### src/rtl/pe_act_receiver.sv
// Receive end of the PE activation broadcast path.
// Buffers router flits in a 2-entry FIFO, pushes non-zero activations into the
// PE activation queue, and tracks per-source FIN tokens to signal the end of a layer.
//
// state | meaning
// IDLE  | waiting for pe_start_calc; no flits accepted
// RECV  | accepting flits and draining the head one per cycle
// DONE  | every source has finished; fin_broadcast pulses for this one cycle
module pe_act_receiver #(
    parameter int PE_IDX     = 0,
    parameter int NUM_PE     = 16,
    parameter int ADDR_WIDTH = 4,
    parameter int IDX_WIDTH  = 11,
    parameter int DATA_WIDTH = 16
) (
    input  logic                          clk,
    input  logic                          rst,
    input  logic                          pe_start_calc,
    input  logic                          rx_valid,
    input  logic                          rx_type,
    input  logic [ADDR_WIDTH-1:0]         rx_src,
    input  logic [IDX_WIDTH-1:0]          rx_idx,
    input  logic [DATA_WIDTH-1:0]         rx_data,
    output logic                          rx_rdy,
    input  logic                          queue_full,
    output logic                          push_act,
    output logic [IDX_WIDTH+DATA_WIDTH-1:0] act_in,
    output logic                          fin_broadcast,
    output logic                          rx_err
);

    localparam int SRC_SPACE = 1 << ADDR_WIDTH;
    localparam int ACT_W     = IDX_WIDTH + DATA_WIDTH;
    localparam int ENTRY_W   = 1 + ADDR_WIDTH + ACT_W;
    localparam logic [ADDR_WIDTH:0] NUM_PE_EXT = (ADDR_WIDTH + 1)'(NUM_PE);

    typedef enum logic [1:0] {
        IDLE = 2'd0,
        RECV = 2'd1,
        DONE = 2'd2
    } state_t;

    state_t                 state;
    state_t                 state_next;
    logic [ENTRY_W-1:0]     fifo_mem [2];
    logic                   wr_ptr;
    logic                   rd_ptr;
    logic [1:0]             count;
    logic [NUM_PE-1:0]      bitmap;
    logic [NUM_PE-1:0]      bitmap_next;
    logic [SRC_SPACE-1:0]   bitmap_ext;
    logic [ACT_W-1:0]       act_last;

    logic [ENTRY_W-1:0]     head;
    logic                   head_type;
    logic [ADDR_WIDTH-1:0]  head_src;
    logic [IDX_WIDTH-1:0]   head_idx;
    logic [DATA_WIDTH-1:0]  head_data;
    logic                   head_valid;
    logic                   head_bad;
    logic                   accept;
    logic                   pop;
    logic                   err_hit;
    logic                   fin_hit;

    assign head      = fifo_mem[rd_ptr];
    assign head_type = head[ENTRY_W-1];
    assign head_src  = head[ENTRY_W-2 -: ADDR_WIDTH];
    assign head_idx  = head[DATA_WIDTH +: IDX_WIDTH];
    assign head_data = head[DATA_WIDTH-1:0];

    // Widened copy lets any representable src index the bitmap; out-of-range bits read 0.
    assign bitmap_ext = SRC_SPACE'(bitmap);
    assign head_valid = (state == RECV) && (count != 2'd0);
    assign head_bad   = ({1'b0, head_src} >= NUM_PE_EXT) || bitmap_ext[head_src];

    // Ready depends only on registered state so the router never sees a loop through rx_valid.
    assign rx_rdy = (state == RECV) && (count != 2'd2);
    assign accept = rx_valid && rx_rdy;

    assign fin_broadcast = (state == DONE);
    assign act_in        = push_act ? {head_idx, head_data} : act_last;

    // Head decode: decide whether the head pops, pushes, flags an error or records a FIN.
    always_comb begin
        push_act = 1'b0;
        pop      = 1'b0;
        err_hit  = 1'b0;
        fin_hit  = 1'b0;
        if (head_valid) begin
            if (head_bad) begin
                pop     = 1'b1;
                err_hit = 1'b1;
            end else if (head_type) begin
                pop     = 1'b1;
                fin_hit = 1'b1;
            end else if (head_data == '0) begin
                pop = 1'b1;
            end else if (!queue_full) begin
                pop      = 1'b1;
                push_act = 1'b1;
            end
        end
    end

    // Next FIN bitmap: cleared when a layer is armed, one bit added per good FIN.
    always_comb begin
        bitmap_next = bitmap;
        if ((state == IDLE) && pe_start_calc) begin
            bitmap_next = '0;
        end else if (fin_hit) begin
            for (int i = 0; i < NUM_PE; i++) begin
                if (head_src == ADDR_WIDTH'(i)) begin
                    bitmap_next[i] = 1'b1;
                end
            end
        end
    end

    // Next-state logic.
    always_comb begin
        state_next = state;
        unique case (state)
            IDLE: if (pe_start_calc) state_next = RECV;
            RECV: if (fin_hit && (&bitmap_next)) state_next = DONE;
            DONE: state_next = IDLE;
            default: state_next = IDLE;
        endcase
    end

    // State register, FIFO pointers, bitmap, error flag and last pushed entry.
    always_ff @(posedge clk or negedge rst) begin
        if (!rst) begin
            state    <= IDLE;
            wr_ptr   <= 1'b0;
            rd_ptr   <= 1'b0;
            count    <= 2'd0;
            bitmap   <= '0;
            rx_err   <= 1'b0;
            act_last <= '0;
        end else begin
            state  <= state_next;
            bitmap <= bitmap_next;
            if (accept) wr_ptr <= ~wr_ptr;
            if (pop)    rd_ptr <= ~rd_ptr;
            case ({accept, pop})
                2'b10:   count <= count + 2'd1;
                2'b01:   count <= count - 2'd1;
                default: count <= count;
            endcase
            if (err_hit)  rx_err   <= 1'b1;
            if (push_act) act_last <= {head_idx, head_data};
        end
    end

    // FIFO storage needs no reset; count gates every read.
    always_ff @(posedge clk) begin
        if (accept) fifo_mem[wr_ptr] <= {rx_type, rx_src, rx_idx, rx_data};
    end

    // A push into a full queue would lose an activation.
    assert property (@(posedge clk) disable iff (!rst) !(push_act && queue_full))
        else $error("pe_act_receiver[%0d]: push while queue full", PE_IDX);

endmodule
### config.mk
export PLATFORM = ihp-sg13g2
export DESIGN_NAME = pe_act_receiver
export DESIGN_NICKNAME = d
export VERILOG_FILES = /design/src/rtl/pe_act_receiver.sv
export SDC_FILE = /design/constraint.sdc
export NUM_CORES = 1
export LEC_CHECK = 0
export ABC_AREA = 1
export BUFFER_PORTS_ARGS = -buffer_cell sg13g2_buf_2
export CORE_UTILIZATION = 64
export CTS_BUF_LIST = sg13g2_buf_4 sg13g2_buf_8
export DETAILED_ROUTE_END_ITERATION = 10
export GPL_TIMING_DRIVEN = 0
export PLACE_DENSITY = 0.88
export SYNTH_ARGS = -nofsm -noshare
export SYNTH_HDL_FRONTEND = slang
export SYNTH_SLANG_ARGS = --single-unit
### constraint.sdc
create_clock -name clk -period 2.4 [get_ports clk]
set_clock_uncertainty 0.1 [all_clocks]
set_input_delay 0.24 -clock clk [delete_from_list [all_inputs] [get_ports clk]]
set_output_delay 0.24 -clock clk [all_outputs]
set_load 0.1 [all_outputs]
==> results of run 1 <==
[repair_timing]
item | in CTS
gates resized for setup | 183
setup buffers | 60
endpoints found under the setup margin | 57
pin swaps | 19
hold buffers | 34
endpoints found under the hold margin | 66
[per-stage QoR]
step	TNS (ns)	cells	hold WS (ns)	setup WS (ns)
3_3_place_gp	0	767	0.1705	0.1177
3_5_place_dp	-32.05	806	0.1806	-0.8381
4_1_cts	-2.656	959	0.06113	-0.1185
2_1_floorplan	-0.6184	700	0.1657	-0.06871
[logic make-up after synthesis]
family | count (synthesis) | share of synthesized area (%)
simple gates | 275 | 22.76
xor+xnor | 4 | 0.5864
buf+inv | 110 | 7.678
other cells | 1 | 0.07330
mux | 1 | 0.1833
compound gates | 132 | 12.31
flops | 114 | 56.40
[cell usage after synthesis, types with 2 or more instances]
cell type	count	area share (%)
a21oi_1	47	4.3
a21oi_2	4	0.59
and2_1	9	0.82
buf_1	20	1.5
buf_2	3	0.27
buf_4	5	0.73
dfrbpq_1	114	56
inv_1	77	4.2
inv_2	2	0.15
inv_8	2	0.37
nand2_1	114	8.4
nand2_2	17	1.9
nand2b_1	23	2.1
nand3_1	10	0.92
nand4_1	13	1.4
nor2_1	68	5.0
nor2_2	14	1.5
nor2b_1	4	0.37
o21ai_1	81	7.4
xnor2_1	3	0.44
==> impl_metrics.env, run 1 <==
export IMPL_cts_root_buf="buf_4"
export IMPL_synth_cells=637
export IMPL_netlist_area_sq_um=9901
export IMPL_ys_types=27
export IMPL_stop_error="[ERROR DPL-0033] detailed placement checks failed during check placement."
export IMPL_syn_avg_cell_area_sq_um=15.54
export IMPL_ys_ff_latch=114
export IMPL_crit_endpoint="act_in[16]"
export IMPL_placed_area_sq_um=11250
export IMPL_dp_hpwl_mm=15.60
export IMPL_synth_seq_area_share_pct=56.40
export IMPL_grt_max_degree=17
export IMPL_haltStage="5_1_grt"
export IMPL_place_gp_congestion=0.5214
export IMPL_synthFlopType="dfrbpq_1"
export IMPL_cts_buffer_depth=3
export IMPL_cts_made_buffers=49
export IMPL_dieHeight_microns=159.4
export IMPL_rows=32
export IMPL_yosysWarnings=1
export IMPL_outcome="aborted with a tool error"
export IMPL_pin_count=68
export IMPL_initial_utilization_pct=66.10
export IMPL_die_w_microns=159.4
export IMPL_clkSinkCount=114
export IMPL_port_buffers=67
export IMPL_ctsHtreeMaxLevel=5
export IMPL_endpoint_type="top-level output"
export IMPL_antenna_found_initial=1
==> inputs of run 2 (changes only) <==
--- a/config.mk
+++ b/config.mk
@@ -7,11 +7,10 @@
 export LEC_CHECK = 0
 export ABC_AREA = 1
 export BUFFER_PORTS_ARGS = -buffer_cell sg13g2_buf_2
-export CORE_UTILIZATION = 64
-export CTS_BUF_LIST = sg13g2_buf_4 sg13g2_buf_8
+export CORE_UTILIZATION = 40
 export DETAILED_ROUTE_END_ITERATION = 10
 export GPL_TIMING_DRIVEN = 0
-export PLACE_DENSITY = 0.88
+export PLACE_DENSITY_LB_ADDON = 0.15
 export SYNTH_ARGS = -nofsm -noshare
 export SYNTH_HDL_FRONTEND = slang
 export SYNTH_SLANG_ARGS = --single-unit
==> run 2 against run 1 <==
The flow now finishes, with violations (fanout limit, setup timing). Synthesized area did not move. Synthesized cell count did not move.
==> impl_metrics.env, run 2 <==
export IMPL_die_area_sq_um=36990
export IMPL_drive_gt1_share_pct=26.28
export IMPL_violations="fanout limit, setup timing"
export IMPL_min_period_ns=2.437
export IMPL_grt_pass1_vias=5448
export IMPL_fmax_ghz=0.4103
export IMPL_dp_hpwl_mm=15.97
export IMPL_path_class="flop to output pin"
export IMPL_slew_viol_final=0
export IMPL_outcome="complete, but fails checks"
export IMPL_cp_max_fo=8
export IMPL_max_slew_margin_rel_pct=88.94
export IMPL_synth_seq_area_share_pct=56.40
export IMPL_post_drt_wl_per_cell_microns=23.72
export IMPL_rows=41
export IMPL_maxCapViolations=0
export IMPL_final_core_util_pct=63.48
export IMPL_detail_route_first_pass_iterations=4
export IMPL_largest_register="fifo_mem"
export IMPL_via_per_inst=5.258
export IMPL_setup_ws_ns=-0.03720
export IMPL_clkTransAtPathRegs_ns=0.02
export IMPL_ant_nets=0
export IMPL_timing_hold_ws_ns=0.01372
export IMPL_largest_reg_flops=64
export IMPL_synthFlopType="dfrbpq_1"
export IMPL_hold_path_class="input pin to flop"
export IMPL_pin_count=68
export IMPL_top_regs="fifo_mem: 64 flops, act_last: 27 flops, bitmap: 16 flops"
export IMPL_dieHeight_microns=192.3
export IMPL_grt_pass1_wl_mm=36.45
export IMPL_startpoint_type="flop"
export IMPL_worst_path_buf_inv=7
export IMPL_final_setup_viol_count=22
export IMPL_worstReg2RegStart="rd_ptr"
export IMPL_antenna_found_initial=0
export IMPL_crit_arrival_ns=2.10
export IMPL_metal4_length_microns=785
export IMPL_die_w_microns=192.3
export IMPL_synth_cells=637
export IMPL_end_kind="output pin"
export IMPL_fillCellCount=1216
export IMPL_antennaDiodeCount=0
export IMPL_tightest_slew_ns=0.2772
export IMPL_taps=0
export IMPL_vias=5221
export IMPL_cts_made_buffers=49
export IMPL_clk_latency_ns=0.37
export IMPL_crit_family="simple AND/OR/NAND/NOR gates"
export IMPL_critPathRequiredTime_ns=2.06
export IMPL_stdcell_area_sq_um=15440
export IMPL_worstPathCellList="buf_16 > inv_8 > nand2_2 > nand2_2 > nor2_2 > buf_2 > nand2_2 > nand2_2 > nor2_2 > nor2b_2 > nor2_2 > and2_2 > and4_2 > buf_16 > buf_8 > buf_16 > nor2_1 > a21oi_2 > buf_8"
export IMPL_syn2layout_area_growth_pct=55.97
export IMPL_crit_path_start="rd_ptr"
export IMPL_drt_iter0_markers=243
export IMPL_place_gp_congestion=0.4886
export IMPL_grtUsageTotal_pct=8.723
export IMPL_placed_area_sq_um=11250
export IMPL_min_from="rx_src[0]"
export IMPL_drcViolationCount=0
export IMPL_dr_wl_metal3_mm=9.521
export IMPL_grt_remaining_overflow=0
export IMPL_cts_buffer_depth=3
export IMPL_core_sq_um=24330
export IMPL_final_cell_mix="129 x buf_1, 113 x dfrbpq_1, 104 x nand2_1, 88 x inv_1, 81 x o21ai_1"
export IMPL_final_common_cell="buf_1"
export IMPL_yosysWarnings=1
export IMPL_ys_ff_latch=114
export IMPL_clkSinkCount=114
export IMPL_cts_root_buf="buf_8"
export IMPL_synthTopCellsByArea="dfrbpq_1 56%, nand2_1 8.4%, o21ai_1 7.4%"
export IMPL_slowest_delay_ns=0.21
export IMPL_ys_types=27
export IMPL_nNetsFinal=1018
export IMPL_final_hold_viol_count=0
export IMPL_fin_crit_sh_pct=101.5
export IMPL_yosysTopAreaCellShare_pct=56.40
export IMPL_syn_avg_cell_area_sq_um=15.54
export IMPL_yosys_area_top_type="dfrbpq_1"
export IMPL_slowest_stage="dfrbpq_2"
export IMPL_ctsHtreeMaxLevel=5
export IMPL_port_buffers=67
export IMPL_initial_utilization_pct=40.70
export IMPL_synth_common_cells="114 x dfrbpq_1, 114 x nand2_1, 81 x o21ai_1"
export IMPL_cts_tree="done"
export IMPL_timing_critical_path_mode_cell="nand2_2"
export IMPL_netlist_area_sq_um=9901
export IMPL_grt_max_degree=17
export IMPL_drt_metal2_wl_mm=13.24
export IMPL_rsz0062_at_grt="true"
export IMPL_drv_fanout=1
export IMPL_routed_wl_mm=23.55
==> run 2: cell counts after synthesis <==
No cell type changed its count.
==> run 2: metal layers <==
layer / vias up / GRT usage, % / part of all wire (%)
Metal5: - / 0 / 0.025
Metal1: 2756 / - / -
Metal3: 136 / 13.02 / 40
Metal4: 2 / 0.1205 / 3.3
Metal2: 2327 / 22.78 / 56
==> run 2: worst paths after layout <==
| check | end | slack (ns) | cells past startpoint |
|---|---|---|---|
| max | act_in[13] | -0.04 | 19 |
| min | fifo_mem[1][27] | 0.01 | 3 |
| max reg2reg | act_last[1] | 0 | 22 |
| min reg2reg | rx_err | 0.18 | 2 |
| max in group asynchronous | act_last[21] | 1.64 | 3 |
| min in group asynchronous | bitmap[3] | 0.19 | 2 |
==> run 2: what timing repair did <==
action	in CTS	in global routing
resized for setup	166	35
endpoints found under the setup margin	57	36
setup buffers	89	37
pin swaps	17	15
hold buffers	31	1
hold endpoints to repair	62	1
==> run 2: worst min-delay path: cells and delay by family <==
family          cells  cell delay, ns
compound gates      1            0.07
buf+inv             2            0.13
==> run 2: per-stage QoR <==
stage          setup TNS, ns  std cells  setup WS (ns)
5_1_grt               -4.601        993        -0.1839
3_5_place_dp          -36.67        806        -0.8996
2_1_floorplan        -0.6184        700       -0.06871
4_1_cts               -3.115        983        -0.1256
6_report             -0.4397        993       -0.03720
3_3_place_gp         -0.2301        767       -0.05494
==> run 2: cell type report <==
cell class | instances | area [sq um] | share of cell area, %
clock buffers | 49 | 1504 | 9.740
flip-flops and latches | 114 | 5587 | 36.18
tie cells | 64 | 464.5 | 3.008
repair buffers | 232 | 3034 | 19.65
clock inverters | 14 | 76.20 | 0.4935
plain buffers | 27 | 426.4 | 2.761
multi-input cells | 412 | 3876 | 25.10
inverters | 81 | 475.4 | 3.078
==> run 2: cells by family (layout without fill, tap and decap cells) <==
logic type / Yosys count / in the layout / synth area share, %
DFF: 114 / 114 / 56.40
muxes: 1 / 1 / 0.1833
AOI/OAI and AO/OA: 132 / 132 / 12.31
buffers and inverters: 110 / 403 / 7.678
xor gates and xnor gates: 4 / 4 / 0.5864
and+or+nand+nor: 275 / 275 / 22.76
other: 1 / 64 / 0.07330
Power of run 2 is not shown: default switching activity piles up to over one toggle a cycle in this logic, so the estimate is an artifact.
==> inputs of run 3 (changes only) <==
--- a/config.mk
+++ b/config.mk
@@ -10,7 +10,7 @@
 export CORE_UTILIZATION = 40
 export DETAILED_ROUTE_END_ITERATION = 10
 export GPL_TIMING_DRIVEN = 0
-export PLACE_DENSITY_LB_ADDON = 0.15
+export PLACE_DENSITY = 0.65
 export SYNTH_ARGS = -nofsm -noshare
 export SYNTH_HDL_FRONTEND = slang
 export SYNTH_SLANG_ARGS = --single-unit
==> run 3 against run 2 <==
The flow still finishes with violations (fanout limit, setup timing). Flip-flop and latch count unchanged. Die area is the same. Cell count shrank 1.0%. Hold slack better by 0.011 ns. Non-clock buffer count is 10 lower. Critical endpoint is now act_in[16]. Largest cell class unchanged.
==> impl_metrics.env, run 3 (synthesis results as in run 2) <==
export IMPL_clkSinkCount=114
export IMPL_taps=0
export IMPL_ant_nets=0
export IMPL_stdcell_area_sq_um=15370
export IMPL_fin_crit_sh_pct=103.6
export IMPL_initial_utilization_pct=40.70
export IMPL_drcViolationCount=0
export IMPL_startpoint_type="flop"
export IMPL_multi_input_area_sq_um=3890
export IMPL_max_slew_margin_rel_pct=88.55
export IMPL_cts_root_buf="buf_8"
export IMPL_final_hold_viol_count=0
export IMPL_port_buffers=67
export IMPL_clkTransAtPathRegs_ns=0.02
export IMPL_dr_wl_metal3_mm=9.570
export IMPL_cp_max_fo=8
export IMPL_clk_latency_ns=0.37
export IMPL_largest_register="fifo_mem"
export IMPL_routed_wl_mm=24.06
export IMPL_hold_path_class="input pin to flop"
export IMPL_antennaDiodeCount=0
export IMPL_whs_path_depth=3
export IMPL_min_from="rx_idx[10]"
export IMPL_vias=5322
export IMPL_dp_hpwl_mm=15.91
export IMPL_tightest_slew_ns=0.2870
export IMPL_die_area_sq_um=36990
export IMPL_place_gp_congestion=0.5135
export IMPL_hold_end="fifo_mem[1][26]"
export IMPL_reg2reg_slack_ns=0.09
export IMPL_ctsHtreeMaxLevel=5
export IMPL_worstPathCellList="buf_16 > inv_8 > nand2_2 > nand2_2 > nor2_2 > buf_1 > nand2_2 > nand2_2 > nor2_2 > nor2b_2 > nor2_2 > and2_2 > and4_1 > buf_8 > buf_16 > buf_16 > buf_16 > nor2_2 > a21oi_2 > buf_8"
export IMPL_grt_max_degree=17
export IMPL_final_common_cell="buf_1"
export IMPL_largest_reg_flops=64
export IMPL_core_sq_um=24330
export IMPL_slowest_stage="dfrbpq_2"
export IMPL_via_per_inst=5.414
export IMPL_seq_area_sq_um=5587
export IMPL_cts_buffer_depth=3
export IMPL_worst_r2r_endpoint="act_last[16]"
export IMPL_final_core_util_pct=63.18
export IMPL_drv_fanout=1
export IMPL_slowest_delay_ns=0.20
export IMPL_ff2ff_path_depth=25
export IMPL_rows=41
export IMPL_maxCapViolations=0
export IMPL_syn2layout_area_growth_pct=55.21
export IMPL_final_setup_viol_count=27
export IMPL_antenna_found_initial=0
export IMPL_pin_count=68
export IMPL_die_w_microns=192.3
export IMPL_min_period_ns=2.486
export IMPL_grt_pass1_vias=5511
export IMPL_setup_ws_ns=-0.08625
export IMPL_top_regs="fifo_mem: 64 flops, act_last: 27 flops, bitmap: 16 flops"
export IMPL_path_class="flop to output pin"
export IMPL_slew_viol_final=0
export IMPL_placed_area_sq_um=11260
export IMPL_violations="fanout limit, setup timing"
export IMPL_detail_route_first_pass_iterations=5
export IMPL_fillCellCount=1182
export IMPL_cts_tree="done"
export IMPL_drive_gt1_share_pct=27.16
export IMPL_grt_remaining_overflow=0
export IMPL_metal4_length_mm=1.150
export IMPL_worstReg2RegStart="rd_ptr"
export IMPL_crit_arrival_ns=2.15
export IMPL_critPathRequiredTime_ns=2.06
export IMPL_nNetsFinal=1008
export IMPL_post_drt_wl_per_cell_microns=24.48
export IMPL_cts_made_buffers=49
export IMPL_end_kind="output pin"
export IMPL_outcome="complete, but fails checks"
export IMPL_drt_iter0_markers=481
export IMPL_grtUsageTotal_pct=8.883
export IMPL_dieHeight_microns=192.3
export IMPL_grt_pass1_wl_mm=37.29
export IMPL_final_cell_mix="119 x buf_1, 113 x dfrbpq_1, 108 x nand2_1, 88 x inv_1, 81 x o21ai_1"
export IMPL_fmax_ghz=0.4022
export IMPL_drt_metal2_wl_mm=13.34
export IMPL_rsz0062_at_grt="true"
run 3: cell count changes in the layout (fill, tap and decap cells not counted), moves of 4 or more:
cell	change
buf_1	-10
nand2_2	-4
nor2_2	+12
nand2_1	+4
nor2_1	-12
run 3: cell type report:
class | count | area share (%)
buffer | 28 | 3.070
clock buffer | 49 | 9.787
clock inverter | 14 | 0.4959
inverter | 81 | 3.093
multi-input combinational | 412 | 25.31
sequential | 114 | 36.35
tie | 64 | 3.022
timing repair buffer | 221 | 18.87
run 3: per-stage QoR:
step	TNS [ns]	hold WS [ns]	cells	worst slack [ns]
global route	-6.217	0.01966	983	-0.2493
global placement	-0.03215	0.1731	767	-0.02758
detailed placement	-32.96	0.1745	807	-0.8642
floorplan	-0.6184	0.1657	700	-0.06871
finish	-1.486	0.02449	983	-0.08625
CTS	-2.265	0.0002705	958	-0.09975
run 3: critical path: cells and delay by family, from the launching register on:
kind            cells  cell delay (ns)
simple gates       11             0.83
buf+inv             8             0.66
flops               1             0.20
compound gates      1             0.10
run 3: layer usage:
metal	vias to the layer above	global-route usage [%]	share of wire [%]
Metal1	2738	-	-
Metal2	2426	22.78	55
Metal3	158	13.14	40
Metal4	0	0.6871	4.8
Metal5	-	0	0
run 3: what timing repair did:
| action | CTS | global route |
|---|---|---|
| endpoints found under the setup margin | 55 | 33 |
| pin swaps | 25 | 20 |
| hold buffers | 31 | 0 |
| endpoints found under the hold margin | 61 | 0 |
| setup buffers | 60 | 40 |
| resized for setup | 180 | 28 |
run 3: how the worst max path moves through the flow:
stage          slack, ns    from            to
2_1_floorplan      -0.07  rd_ptr  act_last[24]
3_3_place_gp       -0.03  rd_ptr    act_in[26]
3_5_place_dp       -0.86  rd_ptr    act_in[25]
4_1_cts             -0.1  rd_ptr    act_in[16]
5_1_grt            -0.25  rd_ptr    act_in[16]
6_report           -0.09  rd_ptr    act_in[16]
Power of run 3 is left out for the same reason.
==> inputs of run 4 (changes only) <==
--- a/config.mk
+++ b/config.mk
@@ -5,12 +5,11 @@
 export SDC_FILE = /design/constraint.sdc
 export NUM_CORES = 1
 export LEC_CHECK = 0
-export ABC_AREA = 1
 export BUFFER_PORTS_ARGS = -buffer_cell sg13g2_buf_2
-export CORE_UTILIZATION = 40
+export CORE_UTILIZATION = 34
 export DETAILED_ROUTE_END_ITERATION = 10
 export GPL_TIMING_DRIVEN = 0
-export PLACE_DENSITY = 0.65
+export PLACE_DENSITY = 0.57
 export SYNTH_ARGS = -nofsm -noshare
 export SYNTH_HDL_FRONTEND = slang
 export SYNTH_SLANG_ARGS = --single-unit
==> run 4 against run 3 <==
Register-to-register slack better by 0.27 ns. Core utilization is 12 points lower. Critical path depth shrank 5. First-iteration DRC count fell by 55%. The run still ends with fanout limit, setup timing unresolved. Die area rose by 13%.
==> impl_metrics.env, run 4 <==
export IMPL_port_buffers=67
export IMPL_taps=0
export IMPL_crit_arrival_ns=2.24
export IMPL_ys_types=29
export IMPL_final_core_util_pct=50.97
export IMPL_final_setup_viol_count=27
export IMPL_drcViolationCount=0
export IMPL_synthTopCellsByArea="dfrbpq_1 57%, mux2_1 12%, a21oi_1 4.6%"
export IMPL_worstPathCellList="buf_16 > buf_16 > nor2_2 > a22oi_1 > nand4_1 > a22oi_1 > buf_2 > and4_1 > nand3b_1 > buf_4 > buf_16 > buf_8 > buf_16 > o21ai_1 > buf_8"
export IMPL_rows=44
export IMPL_die_area_sq_um=41930
export IMPL_fin_crit_sh_pct=107.5
export IMPL_fmax_ghz=0.3877
export IMPL_max_slew_margin_rel_pct=82.02
export IMPL_final_common_cell="dfrbpq_1"
export IMPL_grt_max_degree=17
export IMPL_hold_path_class="input pin to flop"
export IMPL_synth_seq_area_share_pct=56.99
export IMPL_reg2reg_slack_ns=0.36
export IMPL_antennaDiodeCount=0
export IMPL_ant_nets=0
export IMPL_tightest_slew_ns=0.4509
export IMPL_p_sw_share_pct=32.43
export IMPL_yosysWarnings=1
export IMPL_synthFlopType="dfrbpq_1"
export IMPL_outcome="complete, but fails checks"
export IMPL_drt_iter0_markers=216
export IMPL_detail_route_first_pass_iterations=4
export IMPL_syn2layout_area_growth_pct=46.57
export IMPL_largest_reg_flops=64
export IMPL_power_density_nw_per_um2=846.1
export IMPL_antenna_found_initial=0
export IMPL_post_place_ws_ns=-0.5960
export IMPL_pwr_share_comb_pct=42.6
export IMPL_dp_hpwl_mm=15.79
export IMPL_dieHeight_microns=204.8
export IMPL_timing_hold_ws_ns=0.02005
export IMPL_syn_avg_cell_area_sq_um=19.41
export IMPL_via_per_inst=5.664
export IMPL_nNetsFinal=816
export IMPL_yosys_area_top_type="dfrbpq_1"
export IMPL_synth_cells=505
export IMPL_path_class="flop to output pin"
export IMPL_largest_register="fifo_mem"
export IMPL_die_w_microns=204.8
export IMPL_ctsHtreeMaxLevel=5
export IMPL_min_from="rx_valid"
export IMPL_pin_count=68
export IMPL_slowest_stage="dfrbpq_2"
export IMPL_p_seq_share_pct=34.6
export IMPL_power_internal_w=0.008210
export IMPL_initial_utilization_pct=34.77
export IMPL_yosys_cell_count_top_type="dfrbpq_1"
export IMPL_clkSinkCount=114
export IMPL_grtUsageTotal_pct=7.050
export IMPL_post_drt_wl_per_cell_microns=27.28
export IMPL_vdd_drop_max_uv=6099
export IMPL_cts_root_buf="buf_8"
export IMPL_switchingPower_w=0.003941
export IMPL_crit_path_start="rd_ptr"
export IMPL_end_kind="output pin"
export IMPL_core_sq_um=28180
export IMPL_drv_fanout=1
export IMPL_clk_latency_ns=0.37
export IMPL_timing_critical_path_mode_cell="buf_16"
export IMPL_netlist_area_sq_um=9800
export IMPL_cp_max_fo=8
export IMPL_grt_pass1_wl_mm=33.48
export IMPL_drive_gt1_share_pct=20.35
export IMPL_violations="fanout limit, setup timing"
export IMPL_grt_remaining_overflow=0
export IMPL_synth_common_cells="114 x dfrbpq_1, 65 x mux2_1, 50 x a21oi_1"
export IMPL_ys_ff_latch=114
export IMPL_slew_viol_final=0
export IMPL_vias=4480
export IMPL_leakage_nw=997.5
export IMPL_cts_tree="done"
export IMPL_cts_buffer_depth=3
export IMPL_worstReg2RegStart="rd_ptr"
export IMPL_min_period_ns=2.579
export IMPL_cts_made_buffers=49
export IMPL_routed_wl_mm=21.58
export IMPL_rsz0062_at_grt="true"
export IMPL_startpoint_type="flop"
export IMPL_grt_pass1_vias=4813
export IMPL_maxCapViolations=0
export IMPL_final_hold_viol_count=0
export IMPL_slowest_delay_ns=0.22
export IMPL_clkTransAtPathRegs_ns=0.02
export IMPL_clkPwrFrac_pct=22.8
export IMPL_setup_ws_ns=-0.1792
export IMPL_critPathRequiredTime_ns=2.06
export IMPL_final_cell_mix="113 x dfrbpq_1, 65 x mux2_1, 64 x buf_8, 64 x tiehi, 58 x buf_1"
export IMPL_yosysTopAreaCellShare_pct=56.99
export IMPL_top_regs="fifo_mem: 64 flops, act_last: 27 flops, bitmap: 16 flops"
export IMPL_place_gp_congestion=0.5166
export IMPL_finalSetupTns_ns=-3.741
==> run 4: cell types whose count changed after synthesis, sizes merged, moves of 11 or more <==
cell    change
a22oi      +11
inv        -66
mux2       +64
nand2      -93
nand2b     -15
nor2       -62
nor2b      +35
o21ai      -43
==> run 4: cell type report <==
type | count | area (sq um)
fill | 1559 | 13820
sequential | 114 | 5587
multi-input combinational | 341 | 3801
timing repair buffer | 164 | 2459
clock buffer | 49 | 1504
tie | 64 | 464.5
buffer | 30 | 384.7
inverter | 15 | 87.09
clock inverter | 14 | 76.20
==> run 4: path summary, 6_finish.rpt <==
check,depth (start not counted),to
setup / recovery,15,act_in[21]
hold / removal,3,wr_ptr
setup reg to reg,15,act_last[14]
hold reg to reg,1,rx_err
max in group asynchronous,4,act_last[14]
min in group asynchronous,2,state[1]
==> run 4: cells by family after synthesis <==
| group | synth area share (%) |
|---|---|
| xor gates and xnor gates | 0.7406 |
| other | 0.07406 |
| muxes | 12.42 |
| buffers and inverters | 4.370 |
| DFF | 56.99 |
| AOI/OAI and AO/OA | 10.72 |
| and+or+nand+nor | 14.68 |
==> run 4: what timing repair did <==
item,CTS,global route
endpoints found under the setup margin,53,28
setup buffers,25,8
pin swaps,16,17
hold buffers,33,0
endpoints found under the hold margin,65,0
gates cloned,0,0
resized for setup,105,13
==> run 4: per-stage QoR <==
| step | instances | instance area [sq um] | total power [W] |
|---|---|---|---|
| 3_3_place_gp | 635 | 10860 | 0.007994 |
| 3_5_place_dp | 667 | 11100 | 0.008163 |
| 4_1_cts | 786 | 14220 | 0.01202 |
| 6_report | 791 | 14360 | 0.01215 |
| 5_1_grt | 791 | 14360 | 0.01267 |
| 2_1_floorplan | 568 | 10260 | 0.007152 |
==> run 4: power by group through the flow <==
stage | registers [W] | clock network, W | logic, W
floorplan | 0.00409 | 0 | 0.00306
global placement | 0.00418 | 0 | 0.00381
detailed placement | 0.00421 | 0 | 0.00395
CTS | 0.00420 | 0.00279 | 0.00504
global route | 0.00429 | 0.00290 | 0.00549
finish | 0.00421 | 0.00277 | 0.00518
==> run 4: critical path, delay by kind of cell, from the launching register on <==
| kind | cells | cell delay, ns |
|---|---|---|
| buffers and inverters | 8 | 0.79 |
| AND/OR/NAND/NOR | 4 | 0.48 |
| flip-flops | 1 | 0.22 |
| AO/OA/AOI/OAI | 3 | 0.39 |
==> run 4: metal layers <==
layer	vias up	routed length, microns	global-route usage [%]
Metal1	2373	-	-
Metal2	2037	12160	18.09
Metal3	68	9033	10.88
Metal4	2	378	0
Metal5	-	11	0
(Power assumes the default switching activity.)
